===== src/rtl/add_sub_pkg.sv =====
// Shared definitions for the bit-serial adder/subtractor: FSM encodings and
// the default operand width.
package add_sub_pkg;

   localparam int DEFAULT_WIDTH = 8;

   typedef enum logic [1:0] {
      IDLE = 2'd0,
      RUN  = 2'd1,
      DONE = 2'd2
   } state_t;

endpackage : add_sub_pkg


===== src/rtl/full_adder_1b.sv =====
// Combinational one-bit full adder; the per-bit slice of the serial datapath.
module full_adder_1b (
   input  logic a,
   input  logic b,
   input  logic cin,
   output logic s,
   output logic cout
);

   assign s    = a ^ b ^ cin;
   assign cout = (a & b) | (a & cin) | (b & cin);

endmodule : full_adder_1b


===== src/rtl/mux_2_to_1.sv =====
// Single-bit 2:1 multiplexer: y = sel ? in1 : in0.
module mux_2_to_1 (
   input  logic in0,
   input  logic in1,
   input  logic sel,
   output logic y
);

   assign y = sel ? in1 : in0;

endmodule : mux_2_to_1


===== src/rtl/serial_add_sub.sv =====
// Bit-serial WIDTH-bit adder/subtractor: latches operands on start, then
// resolves one bit per clock LSB first and pulses done with the final flags.
module serial_add_sub
   import add_sub_pkg::*;
#(
   parameter int WIDTH = DEFAULT_WIDTH
) (
   input  logic             clk,
   input  logic             rst,
   input  logic             start,
   input  logic             sub,
   input  logic [WIDTH-1:0] a,
   input  logic [WIDTH-1:0] b,
   output logic [WIDTH-1:0] result,
   output logic             cout,
   output logic             overflow,
   output logic             busy,
   output logic             done
);

   localparam int CNT_W = $clog2(WIDTH);

   state_t             state;
   state_t             next_state;
   logic [WIDTH-1:0]   a_sr;
   logic [WIDTH-1:0]   b_sr;
   logic [CNT_W-1:0]   bit_cnt;
   logic               sub_r;
   logic               carry;
   logic               carry_in_msb;
   logic               res_valid;
   logic               bb;
   logic               fa_s;
   logic               fa_cout;
   logic               last_bit;
   logic               accept;

   assign accept   = (state == IDLE) && start;
   assign last_bit = (bit_cnt == CNT_W'(WIDTH - 1));

   mux_2_to_1 u_b_inv (
      .in0 (b_sr[0]),
      .in1 (~b_sr[0]),
      .sel (sub_r),
      .y   (bb)
   );

   full_adder_1b u_slice (
      .a    (a_sr[0]),
      .b    (bb),
      .cin  (carry),
      .s    (fa_s),
      .cout (fa_cout)
   );

   // NOTE: clocked state uses non-blocking assignments so every register
   // samples pre-edge values, independent of statement order.
   always_ff @(posedge clk) begin
      if (rst) state <= IDLE;
      else     state <= next_state;
   end

   // NOTE: next_state gets a default before the case so no path leaves it
   // unassigned, which would infer a latch.
   always_comb begin
      next_state = state;
      unique case (state)
         IDLE:    if (start) next_state = RUN;
         RUN:     if (last_bit) next_state = DONE;
         DONE:    next_state = IDLE;
         default: next_state = IDLE;
      endcase
   end

   always_comb begin
      busy = (state == RUN);
      done = (state == DONE);
   end

   always_ff @(posedge clk) begin
      if (rst) begin
         a_sr         <= '0;
         b_sr         <= '0;
         bit_cnt      <= '0;
         sub_r        <= 1'b0;
         carry        <= 1'b0;
         carry_in_msb <= 1'b0;
         res_valid    <= 1'b0;
         result       <= '0;
      end else if (accept) begin
         a_sr         <= a;
         b_sr         <= b;
         bit_cnt      <= '0;
         sub_r        <= sub;
         carry        <= sub;   // +1 of the two's complement negate
         carry_in_msb <= 1'b0;
         res_valid    <= 1'b0;
         result       <= '0;
      end else if (state == RUN) begin
         a_sr    <= a_sr >> 1;
         b_sr    <= b_sr >> 1;
         bit_cnt <= bit_cnt + CNT_W'(1);
         carry   <= fa_cout;
         result  <= {fa_s, result[WIDTH-1:1]};
         if (last_bit) begin
            carry_in_msb <= carry;
            res_valid    <= 1'b1;
         end
      end
   end

   // carry stops moving once RUN ends, so the flags hold until the next accept
   assign cout     = res_valid & carry;
   assign overflow = res_valid & (carry_in_msb ^ carry);

endmodule : serial_add_sub


===== config.mk =====
export PLATFORM = asap7
export DESIGN_NAME = serial_add_sub
export DESIGN_NICKNAME = d
export VERILOG_FILES = /design/src/rtl/add_sub_pkg.sv /design/src/rtl/full_adder_1b.sv /design/src/rtl/mux_2_to_1.sv /design/src/rtl/serial_add_sub.sv
export SDC_FILE = /design/constraint.sdc
export NUM_CORES = 1
export LEC_CHECK = 0
export BUFFER_PORTS_ARGS = -buffer_cell BUFx2_ASAP7_75t_R
export CELL_PAD_IN_SITES_DETAIL_PLACEMENT = 0
export CELL_PAD_IN_SITES_GLOBAL_PLACEMENT = 1
export CORE_MARGIN = 3
export CORE_UTILIZATION = 45
export CORNER = WC
export CTS_CLUSTER_DIAMETER = 40
export DETAILED_ROUTE_END_ITERATION = 12
export HOLD_SLACK_MARGIN = 8.0
export PLACE_DENSITY = 0.78
export SYNTH_ARGS = -nofsm -noshare
export SYNTH_HDL_FRONTEND = slang
export SYNTH_SLANG_ARGS = --single-unit

===== constraint.sdc =====
# times in ps, capacitances in fF
create_clock -name clk -period 460 [get_ports clk]
set_input_delay 46 -clock clk [delete_from_list [all_inputs] [get_ports clk]]
set_output_delay 46 -clock clk [all_outputs]
set_load 3 [all_outputs]

==> results.md, run 1 <==
- CP top delay family: buffers and inverters
- Final Slew Violations: 0
- FF+latch area: 9.62 um^2
- Area contributors post-synth: DFFHQNx1 41%, OA211x2 12%, AOI211x1 10%, NAND2x1 7.4%, INVx1 3.7%
- Final core occ: 0.533
- Yosys top cell by area: DFFHQNx1
- Antenna-violating nets left: 0
- CTS tree: done
- Post-synth cell types: 24
- Post-synth top cells: 33 x DFFHQNx1, 24 x OA211x2, 20 x INVx1, 20 x NAND2x1, 14 x AOI211x1
- Routed via count: 1486
- R2R setup slack: 73 ps
- Die area: 175 um^2
- Kind of critical path: flop to output port
- Setup Skew: 6.09 ps
- Worst Hold Depth: 3
- Final setup violating endpoints: 0
- Yosys top cell area share: 0.409
- Setup TNS: 0 ps
- Worst vdd ir: 0.000980 V
- Synth Register Bits: 33
- Syn Nets: 190
- Slew headroom: 0.506
- Mapped Cells: 169
- CP Data Arrival Time: 346 ps
- Fill count: 261
- Die Span X: 13.2 um
- Cts hold-fix bufs: 0
- RSZ-0062 raised after global routing: no
- Post-synthesis sequential area ratio: 0.409
- H-Tree Depth: 2
- Starting density of the core: 0.485
- Die Ht: 13.2 um
- Finished Cell Area: 25.9 um^2
- Vias/cell: 6.19
- Crit path cell chain: INVx1 > BUFx2 > AND2x2 > BUFx2
- CTS Root Cell: BUFx2
- CTS sink cnt: 33
- Worst Path Required: 414 ps
- CP endpoint kind: output port
- First-pass DRT Iterations: 3
- Async SR Flop Fraction: 0
- Gates resized, CTS repair: 0
- Wirelength per Cell: 1.85 um
- Max Freq: 2.55 GHz
- Final GP Congestion: 0.495
- Slew of the pin with the lowest slew margin: 158 ps
- Postcts setup bufs: 0
- DP HPWL: 350 um
- DR DRC count: 0
- Count leader, synth: DFFHQNx1
- PwrDens: 5310 mW/mm^2
- Reg2reg start: state[1]$_SDFFE_PP0P_
- End of the worst hold path: a_sr[7]$_SDFFE_PP0P_
- Total GRT Usage: 0.0320
- CP most frequent cell: BUFx2
- Reg2reg path depth: 5
- Footprint of the multi-input gates: 10.7 um^2
- Synth-to-layout area growth: 9.99%
- Worst path slowest cell: DFFHQNx1
- FP Rows: 25
- WP buf/inv: 3
- Worst-path clk slew: 45 ps
- Yosys Warn Count: 1
- Status: complete, no violations
- Buffers on Ports: 31
- Reg2reg end: b_sr[3]$_SDFFE_PP0P_
- Share of layout cells above drive strength 1: 0.405
- Crit Path Max Fanout: 9
- I/O pins: 32
- Final nets: 211
- Vias in the first global route: 1486
- Syn Std Cell Area: 23.5 um^2
- First-pass GRT wire length: 722 um
- Fin crit period: 392 ps
- CP peak stage delay: 109 ps
- Core Box Area: 48.5 um^2
- Hold Fails Final Rpt: 0
- Leakage power: 267 nW
- Maximum Capacitance Violations: 0
- CTS Buffer Depth: 2
- Area after DPL: 25.3 um^2
- Worst Hold Class: input port to flop
- Hold Startpoint: a[7]
- Element type at the critical path start: flop
- Largest net degree at the start of global routing: 19
- Wirelength, routed: 445 um
- Grt ovf: 0
- Ys flop type: DFFHQNx1
- Tcrit/Tclk final: 0.853
- Ant. Diodes: 0
- TritonCTS buffer count: 5
- DRT iter0 DRCs: 47
- Worst skew pair latency: 74 ps
- Hold WS: 24.7 ps
- Mean Syn Cell Area: 0.139 um^2
where the power goes:
part	internal, W	total, W	switching [W]
combinational	0.0000137	0.0000278	0.0000139
sequential	0.0000726	0.0000754	0.00000273
clock	0.0000134	0.0000341	0.0000207
metal layers:
layer / GRT usage / share of wire / wire length [um] / vias up
M2: 0.0614 / 0.35 / 157 / 783
M1: - / - / - / 608
M6: 0 / 0 / 0 / 0
M4: 0.0258 / 0.13 / 59 / 26
M3: 0.0535 / 0.42 / 189 / 69
M5: 0.0186 / 0.088 / 39 / 0
M7: 0 / 0 / 0 / -
kinds of logic (layout without fill, tap and decap cells):
kind of cell | after synthesis | after routing | share of synthesized area
simple gates | 45 | 45 | 0.171
fa+ha+maj | 1 | 1 | 0.00868
xor+xnor | 3 | 3 | 0.0205
flops | 33 | 33 | 0.409
buf+inv | 42 | 63 | 0.135
compound gates | 45 | 45 | 0.256
worst max path at each step:
| stage | from | to | slack (ps) | depth (start not counted) |
|---|---|---|---|---|
| global placement | state[1]$_SDFFE_PP0P_ | b_sr[3]$_SDFFE_PP0P_ | 93 | 5 |
| global route | state[1]$_SDFFE_PP0P_ | done | 51 | 4 |
| floorplan | state[0]$_SDFFE_PP0P_ | carry_in_msb$_SDFFE_PP0P_ | 131 | 5 |
| detailed placement | state[1]$_SDFFE_PP0P_ | a_sr[6]$_SDFFE_PP0P_ | 84 | 5 |
| finish | state[1]$_SDFFE_PP0P_ | done | 68 | 4 |
| CTS | state[1]$_SDFFE_PP0P_ | done | 64 | 4 |
tightest hold or removal path, cell delays in order:
cell	delay [ps]
BUFx2	23
AO22x1	30
AND2x2	28
placed cells by master (no fill, tap or decap), drive strengths merged, types with 3 or more instances in the layout:
cell type,synthesis,routed
AND2,6,6
NOR2,4,4
OR3,9,9
NAND2,20,20
BUF,22,43
AOI211,14,14
AND3,3,3
INV,20,20
OA211,24,24
DFFHQN,33,33
area by class of cell:
type                            count  area share
Multi-Input combinational cell     94       0.415
Tap cell                           50      0.0564
Inverter                           20      0.0338
Clock buffer                        7      0.0214
Timing Repair Buffer               36       0.102
Sequential cell                    33       0.372
per-stage QoR:
step                setup slack [ps]  std cells  power, W
floorplan                        131        169  0.000104
global placement                93.4        233  0.000106
detailed placement              84.1        233  0.000106
CTS                             64.4        240  0.000139
global route                    50.6        240  0.000143
finish                          67.5        240  0.000137
flip-flops by register name (all words and copies together) (netlist names):
name / count
bit_cnt: 3
res_valid: 1
state: 2
carry: 1
result: 8
a_sr: 8
b_sr: 8
sub_r: 1
carry_in_msb: 1
Power figures use the tool's default switching activity.
==> run 2: changes to the inputs <==
- clock period: 460 -> 470 ps (I/O delays scaled with it)
==> results.md, run 2 (synthesized netlist as in run 1, its figures left out) <==
- Status: complete, no violations
- Worst Hold Class: input port to flop
- Die Ht: 13.2 um
- TritonCTS buffer count: 5
- Tcrit/Tclk final: 0.851
- Origin of the worst setup path: state[1]$_SDFFE_PP0P_
- Worst skew pair latency: 77 ps
- Internal: 0.000108 W
- Final Slew Violations: 0
- First-pass GRT wire length: 716 um
- Largest net degree at the start of global routing: 19
- Slew of the pin with the lowest slew margin: 155 ps
- Hold Fails Final Rpt: 0
- Postcts setup bufs: 0
- Antenna-violating nets left: 0
- Share of layout cells above drive strength 1: 0.408
- Die area: 175 um^2
- Starting density of the core: 0.485
- Slew headroom: 0.515
- CP Data Arrival Time: 353 ps
- PwrDens: 5620 mW/mm^2
- Final core occ: 0.539
- Crit Path Max Fanout: 9
- DP HPWL: 347 um
- CTS Root Cell: BUFx2
- Combinational fraction of design power: 0.185
- Setup Skew: 7.51 ps
- Crit path cell chain: INVx1 > BUFx2 > AND2x2 > BUFx2
- Maximum Capacitance Violations: 0
- Regs by FF count: a_sr (8), b_sr (8), result (8)
- Grt ovf: 0
- Hold Startpoint: b[7]
- Max Freq: 2.50 GHz
- Worst Path Required: 423 ps
- First-pass DRT Iterations: 3
- Worst vdd ir: 0.00126 V
- Final GP Congestion: 0.495
- Core Box Area: 48.5 um^2
- FP Rows: 25
- Setup TNS: 0 ps
- Reg2reg start: state[1]$_SDFFE_PP0P_
- Vias in the first global route: 1483
- Final setup violating endpoints: 0
- Gates resized, CTS repair: 0
- Worst-path clk slew: 49 ps
- Clk pwr share: 0.313
- RSZ-0062 raised after global routing: no
- Ant. Diodes: 0
- CP most frequent cell: BUFx2
- Switching power total: 0.0000382 W
- Worst path slowest cell: DFFHQNx1
- Fin crit period: 400 ps
- H-Tree Depth: 2
- CP endpoint kind: output port
- R2R setup slack: 87 ps
- Commonest non-fill, non-tap cell in the layout: BUFx2
- CP peak stage delay: 110 ps
- I/O pins: 32
- Total GRT Usage: 0.0315
- Routed via count: 1453
- Element type at the critical path start: flop
- Cts hold-fix bufs: 0
- Buffers on Ports: 31
- Leakage power: 274 nW
- CTS tree: done
- Flop pwr share: 0.502
- Final nets: 211
- Sw Share: 0.260
- DRT iter0 DRCs: 59
- Vias/cell: 6.03
- Commonest non-fill, non-tap cells in the layout: 42 x BUFx2, 33 x DFFHQNx1, 24 x OA211x2
- Synth-to-layout area growth: 11.2%
- Kind of critical path: flop to output port
- DR DRC count: 0
- CTS Buffer Depth: 2
- Wirelength, routed: 443 um
- Wirelength per Cell: 1.84 um
- CTS sink cnt: 33
- Die Span X: 13.2 um
## run 2: layer usage
| layer | GRT usage | wire length [um] |
|---|---|---|
| M3 | 0.0510 | 183 |
| M2 | 0.0614 | 159 |
| M5 | 0.0197 | 42 |
| M7 | 0 | 0 |
| M6 | 0 | 0 |
| M4 | 0.0252 | 58 |
## run 2: layout make-up
class / instances / area (um^2)
inverter: 20 / 0.875
sequential: 33 / 9.62
timing repair buffer: 36 / 2.62
clock buffer: 8 / 0.846
multi-input combinational: 94 / 10.7
fill: 270 / 22.3
tap: 50 / 1.46
## run 2: power by group through the flow
| stage | clock network, W | registers [W] | logic [W] |
|---|---|---|---|
| global route | 0.0000485 | 0.0000741 | 0.0000289 |
| finish | 0.0000459 | 0.0000738 | 0.0000272 |
| detailed placement | 0 | 0.0000765 | 0.0000274 |
| floorplan | 0 | 0.0000761 | 0.0000258 |
| global placement | 0 | 0.0000764 | 0.0000270 |
| CTS | 0.0000463 | 0.0000738 | 0.0000276 |
## run 2: per-stage QoR
step                cell area [um^2]  total power [W]  hold slack, ps  worst slack, ps  instances
floorplan                       23.5         0.000102            66.3              141        169
global placement                25.3         0.000103            83.7              103        233
detailed placement              25.3         0.000104            84.7             94.0        233
CTS                             26.1         0.000148            21.4             69.3        241
global route                    26.1         0.000152            18.1             52.4        241
finish                          26.1         0.000147            23.1             69.8        241
## run 2: final timing paths
check	end	cells after the start
worst min-delay path	b_sr[7]$_SDFFE_PP0P_	3
worst min register to register	a_sr[1]$_SDFFE_PP0P_	1
worst max-delay path	done	4
worst max register to register	b_sr[3]$_SDFFE_PP0P_	5
## run 2: worst max-delay path, delay by kind of cell (launching register included)
| kind | cells | cell delay (ps) |
|---|---|---|
| flops | 1 | 110 |
| simple gates | 1 | 36 |
| buf+inv | 3 | 129 |
==> run 3: changes to the inputs <==
- ABC_AREA: unset -> 1
==> results.md, run 3 <==
- Status: complete, no violations
- Post-synth top cells: 47 x AOI21x1, 33 x DFFHQNx1, 29 x INVx1, 27 x NAND2x1, 18 x OAI21x1
- Syn Std Cell Area: 25.7 um^2
- PwrDens: 4620 mW/mm^2
- TritonCTS buffer count: 5
- WL M2: 174 um
- DR DRC count: 0
- RSZ-0062 raised after global routing: no
- CP endpoint kind: output port
- Gates resized, CTS repair: 0
- Die Span X: 13.6 um
- CTS Root Cell: BUFx2
- CP peak stage delay: 117 ps
- Wirelength, routed: 483 um
- Routed via count: 1736
- M3 WL: 230 um
- Crit path cell chain: INVx1 > BUFx2 > NOR2x1 > BUFx2
- R2R setup slack: 87 ps
- Syn Nets: 222
- Ys flop type: DFFHQNx1
- Synth Register Bits: 33
- Core Box Area: 54.7 um^2
- Post-synthesis sequential area ratio: 0.374
- Vias in the first global route: 1754
- Yosys top cell area share: 0.374
- Slew of the pin with the lowest slew margin: 260 ps
- Worst Path Required: 423 ps
- Reg2reg path depth: 5
- CTS Buffer Depth: 2
- Final Slew Violations: 0
- H-Tree Depth: 2
- CTS sink cnt: 33
- Worst vdd ir: 0.00133 V
- Setup TNS: 0 ps
- Worst skew pair latency: 78 ps
- First-pass DRT Iterations: 2
- Fin crit period: 400 ps
- Leakage power: 330 nW
- Commonest non-fill, non-tap cell in the layout: BUFx2
- Worst-path clk slew: 53 ps
- CP Data Arrival Time: 353 ps
- Slew headroom: 0.188
- CTS tree: done
- Postcts setup bufs: 0
- Buffers on Ports: 31
- Share of layout cells above drive strength 1: 0.294
- Final setup violating endpoints: 0
- Count leader, synth: AOI21x1
- Final nets: 275
- Post-route setup slack: 69.9 ps
- Worst path slowest cell: DFFHQNx1
- Setup Skew: 7.86 ps
- Grt ovf: 0
- I/O pins: 32
- Regs by FF count: a_sr (8), b_sr (8), result (8)
- Commonest non-fill, non-tap cells in the layout: 61 x BUFx2, 47 x AOI21x1, 33 x DFFHQNx1
- Yosys top cell by area: DFFHQNx1
- Yosys Warn Count: 1
- Synth-to-layout area growth: 19.9%
- Wirelength per Cell: 1.56 um
- Tcrit/Tclk final: 0.851
- Reg2reg start: state[1]$_SDFFE_PP0P_
- Kind of critical path: flop to output port
- Vias/cell: 5.62
- FP Rows: 27
- Largest net degree at the start of global routing: 20
- First-pass GRT wire length: 793 um
- Die Ht: 13.6 um
- Max Freq: 2.50 GHz
- Post-synth cell types: 23
- Origin of the worst setup path: state[0]$_SDFFE_PP0P_
- Mapped Cells: 201
- M4 wire length: 49 um
- DRT iter0 DRCs: 51
- Final GP Congestion: 0.500
- Hold Fails Final Rpt: 0
- Worst Hold Class: input port to flop
- Maximum Capacitance Violations: 0
- Async SR Flop Fraction: 0
- CP most frequent cell: BUFx2
- Reg2reg end: a_sr[7]$_SDFFE_PP0P_
- Ant. Diodes: 0
- Critical path endpoint: done
- DP HPWL: 382 um
- Antenna-violating nets left: 0
- Element type at the critical path start: flop
- Die area: 184 um^2
- Area contributors post-synth: DFFHQNx1 37%, AOI21x1 21%, NAND2x1 9.2%, OAI21x1 8.2%, INVx1 4.9%
- Starting density of the core: 0.471
- Worst slack, placed: 106 ps
- Mean Syn Cell Area: 0.128 um^2
- Crit Path Max Fanout: 10
- Total GRT Usage: 0.0333
## run 3: cell types whose count changed after synthesis, moves of 8 or more
cell / delta
BUFx2: -9
OR3x1: -8
AO21x1: +11
AOI21x1: +46
INVx1: +9
OA211x2: -24
AOI211x1: -12
OAI21x1: +17
## run 3: kinds of logic after synthesis
kind of cell               synth area share
DFF                                   0.374
adders and majority gates           0.00793
AOI/OAI and AO/OA                     0.360
and+or+nand+nor                       0.142
buffers and inverters                 0.110
xor gates and xnor gates            0.00623
## run 3: power breakdown
group	internal [W]	switching, W	leakage [nW]
registers	0.0000697	0.00000186	88.2
clock network	0.0000169	0.0000231	11.1
logic	0.0000118	0.0000189	231
total	0.0000984	0.0000439	330
## run 3: timing repair
action | 4_1_cts | 5_1_grt
endpoints found under the hold margin | 19 | 1
hold buffers | 18 | 1
endpoints found under the setup margin | 0 | 0
## run 3: critical path: cells and delay by family (launching register included)
family / cells / cell delay [ps]
buffers and inverters: 3 / 135
DFF: 1 / 117
and+or+nand+nor: 1 / 23
## run 3: metal layers
| layer | global-route usage | share of wire |
|---|---|---|
| M6 | 0 | 0 |
| M3 | 0.0669 | 0.48 |
| M7 | 0 | 0 |
| M2 | 0.0610 | 0.36 |
| M4 | 0.0213 | 0.10 |
| M5 | 0.0133 | 0.058 |
## run 3: metrics by stage
step           instances  hold slack, ps  cell area, um^2  utilization  power (W)
2_1_floorplan        201            59.2             25.7            -  0.0000997
3_3_place_gp         282            83.6             28.8        0.526   0.000103
3_5_place_dp         282            84.3             28.8        0.526   0.000104
4_1_cts              308            11.3             30.8        0.563   0.000143
5_1_grt              309            13.9             30.9        0.564   0.000147
6_report             309            19.7             30.9        0.564   0.000143
## run 3: cell type report
type | instances | area [um^2]
Sequential cell | 33 | 9.62
Inverter | 33 | 1.52
Multi-Input combinational cell | 124 | 13.3
Clock buffer | 6 | 0.569
Clock inverter | 2 | 0.146
Fill cell | 292 | 23.8
Tap cell | 54 | 1.57
Timing Repair Buffer | 57 | 4.17
## run 3: how the worst min path moves through the flow
| stage | from | cells after the start | end |
|---|---|---|---|
| 6_report | b[2] | 4 | b_sr[2]$_SDFFE_PP0P_ |
| 5_1_grt | b[2] | 4 | b_sr[2]$_SDFFE_PP0P_ |
| 2_1_floorplan | b[4] | 2 | b_sr[4]$_SDFFE_PP0P_ |
| 4_1_cts | rst | 3 | b_sr[7]$_SDFFE_PP0P_ |
| 3_5_place_dp | rst | 2 | sub_r$_SDFFE_PP0P_ |
| 3_3_place_gp | rst | 2 | b_sr[7]$_SDFFE_PP0P_ |
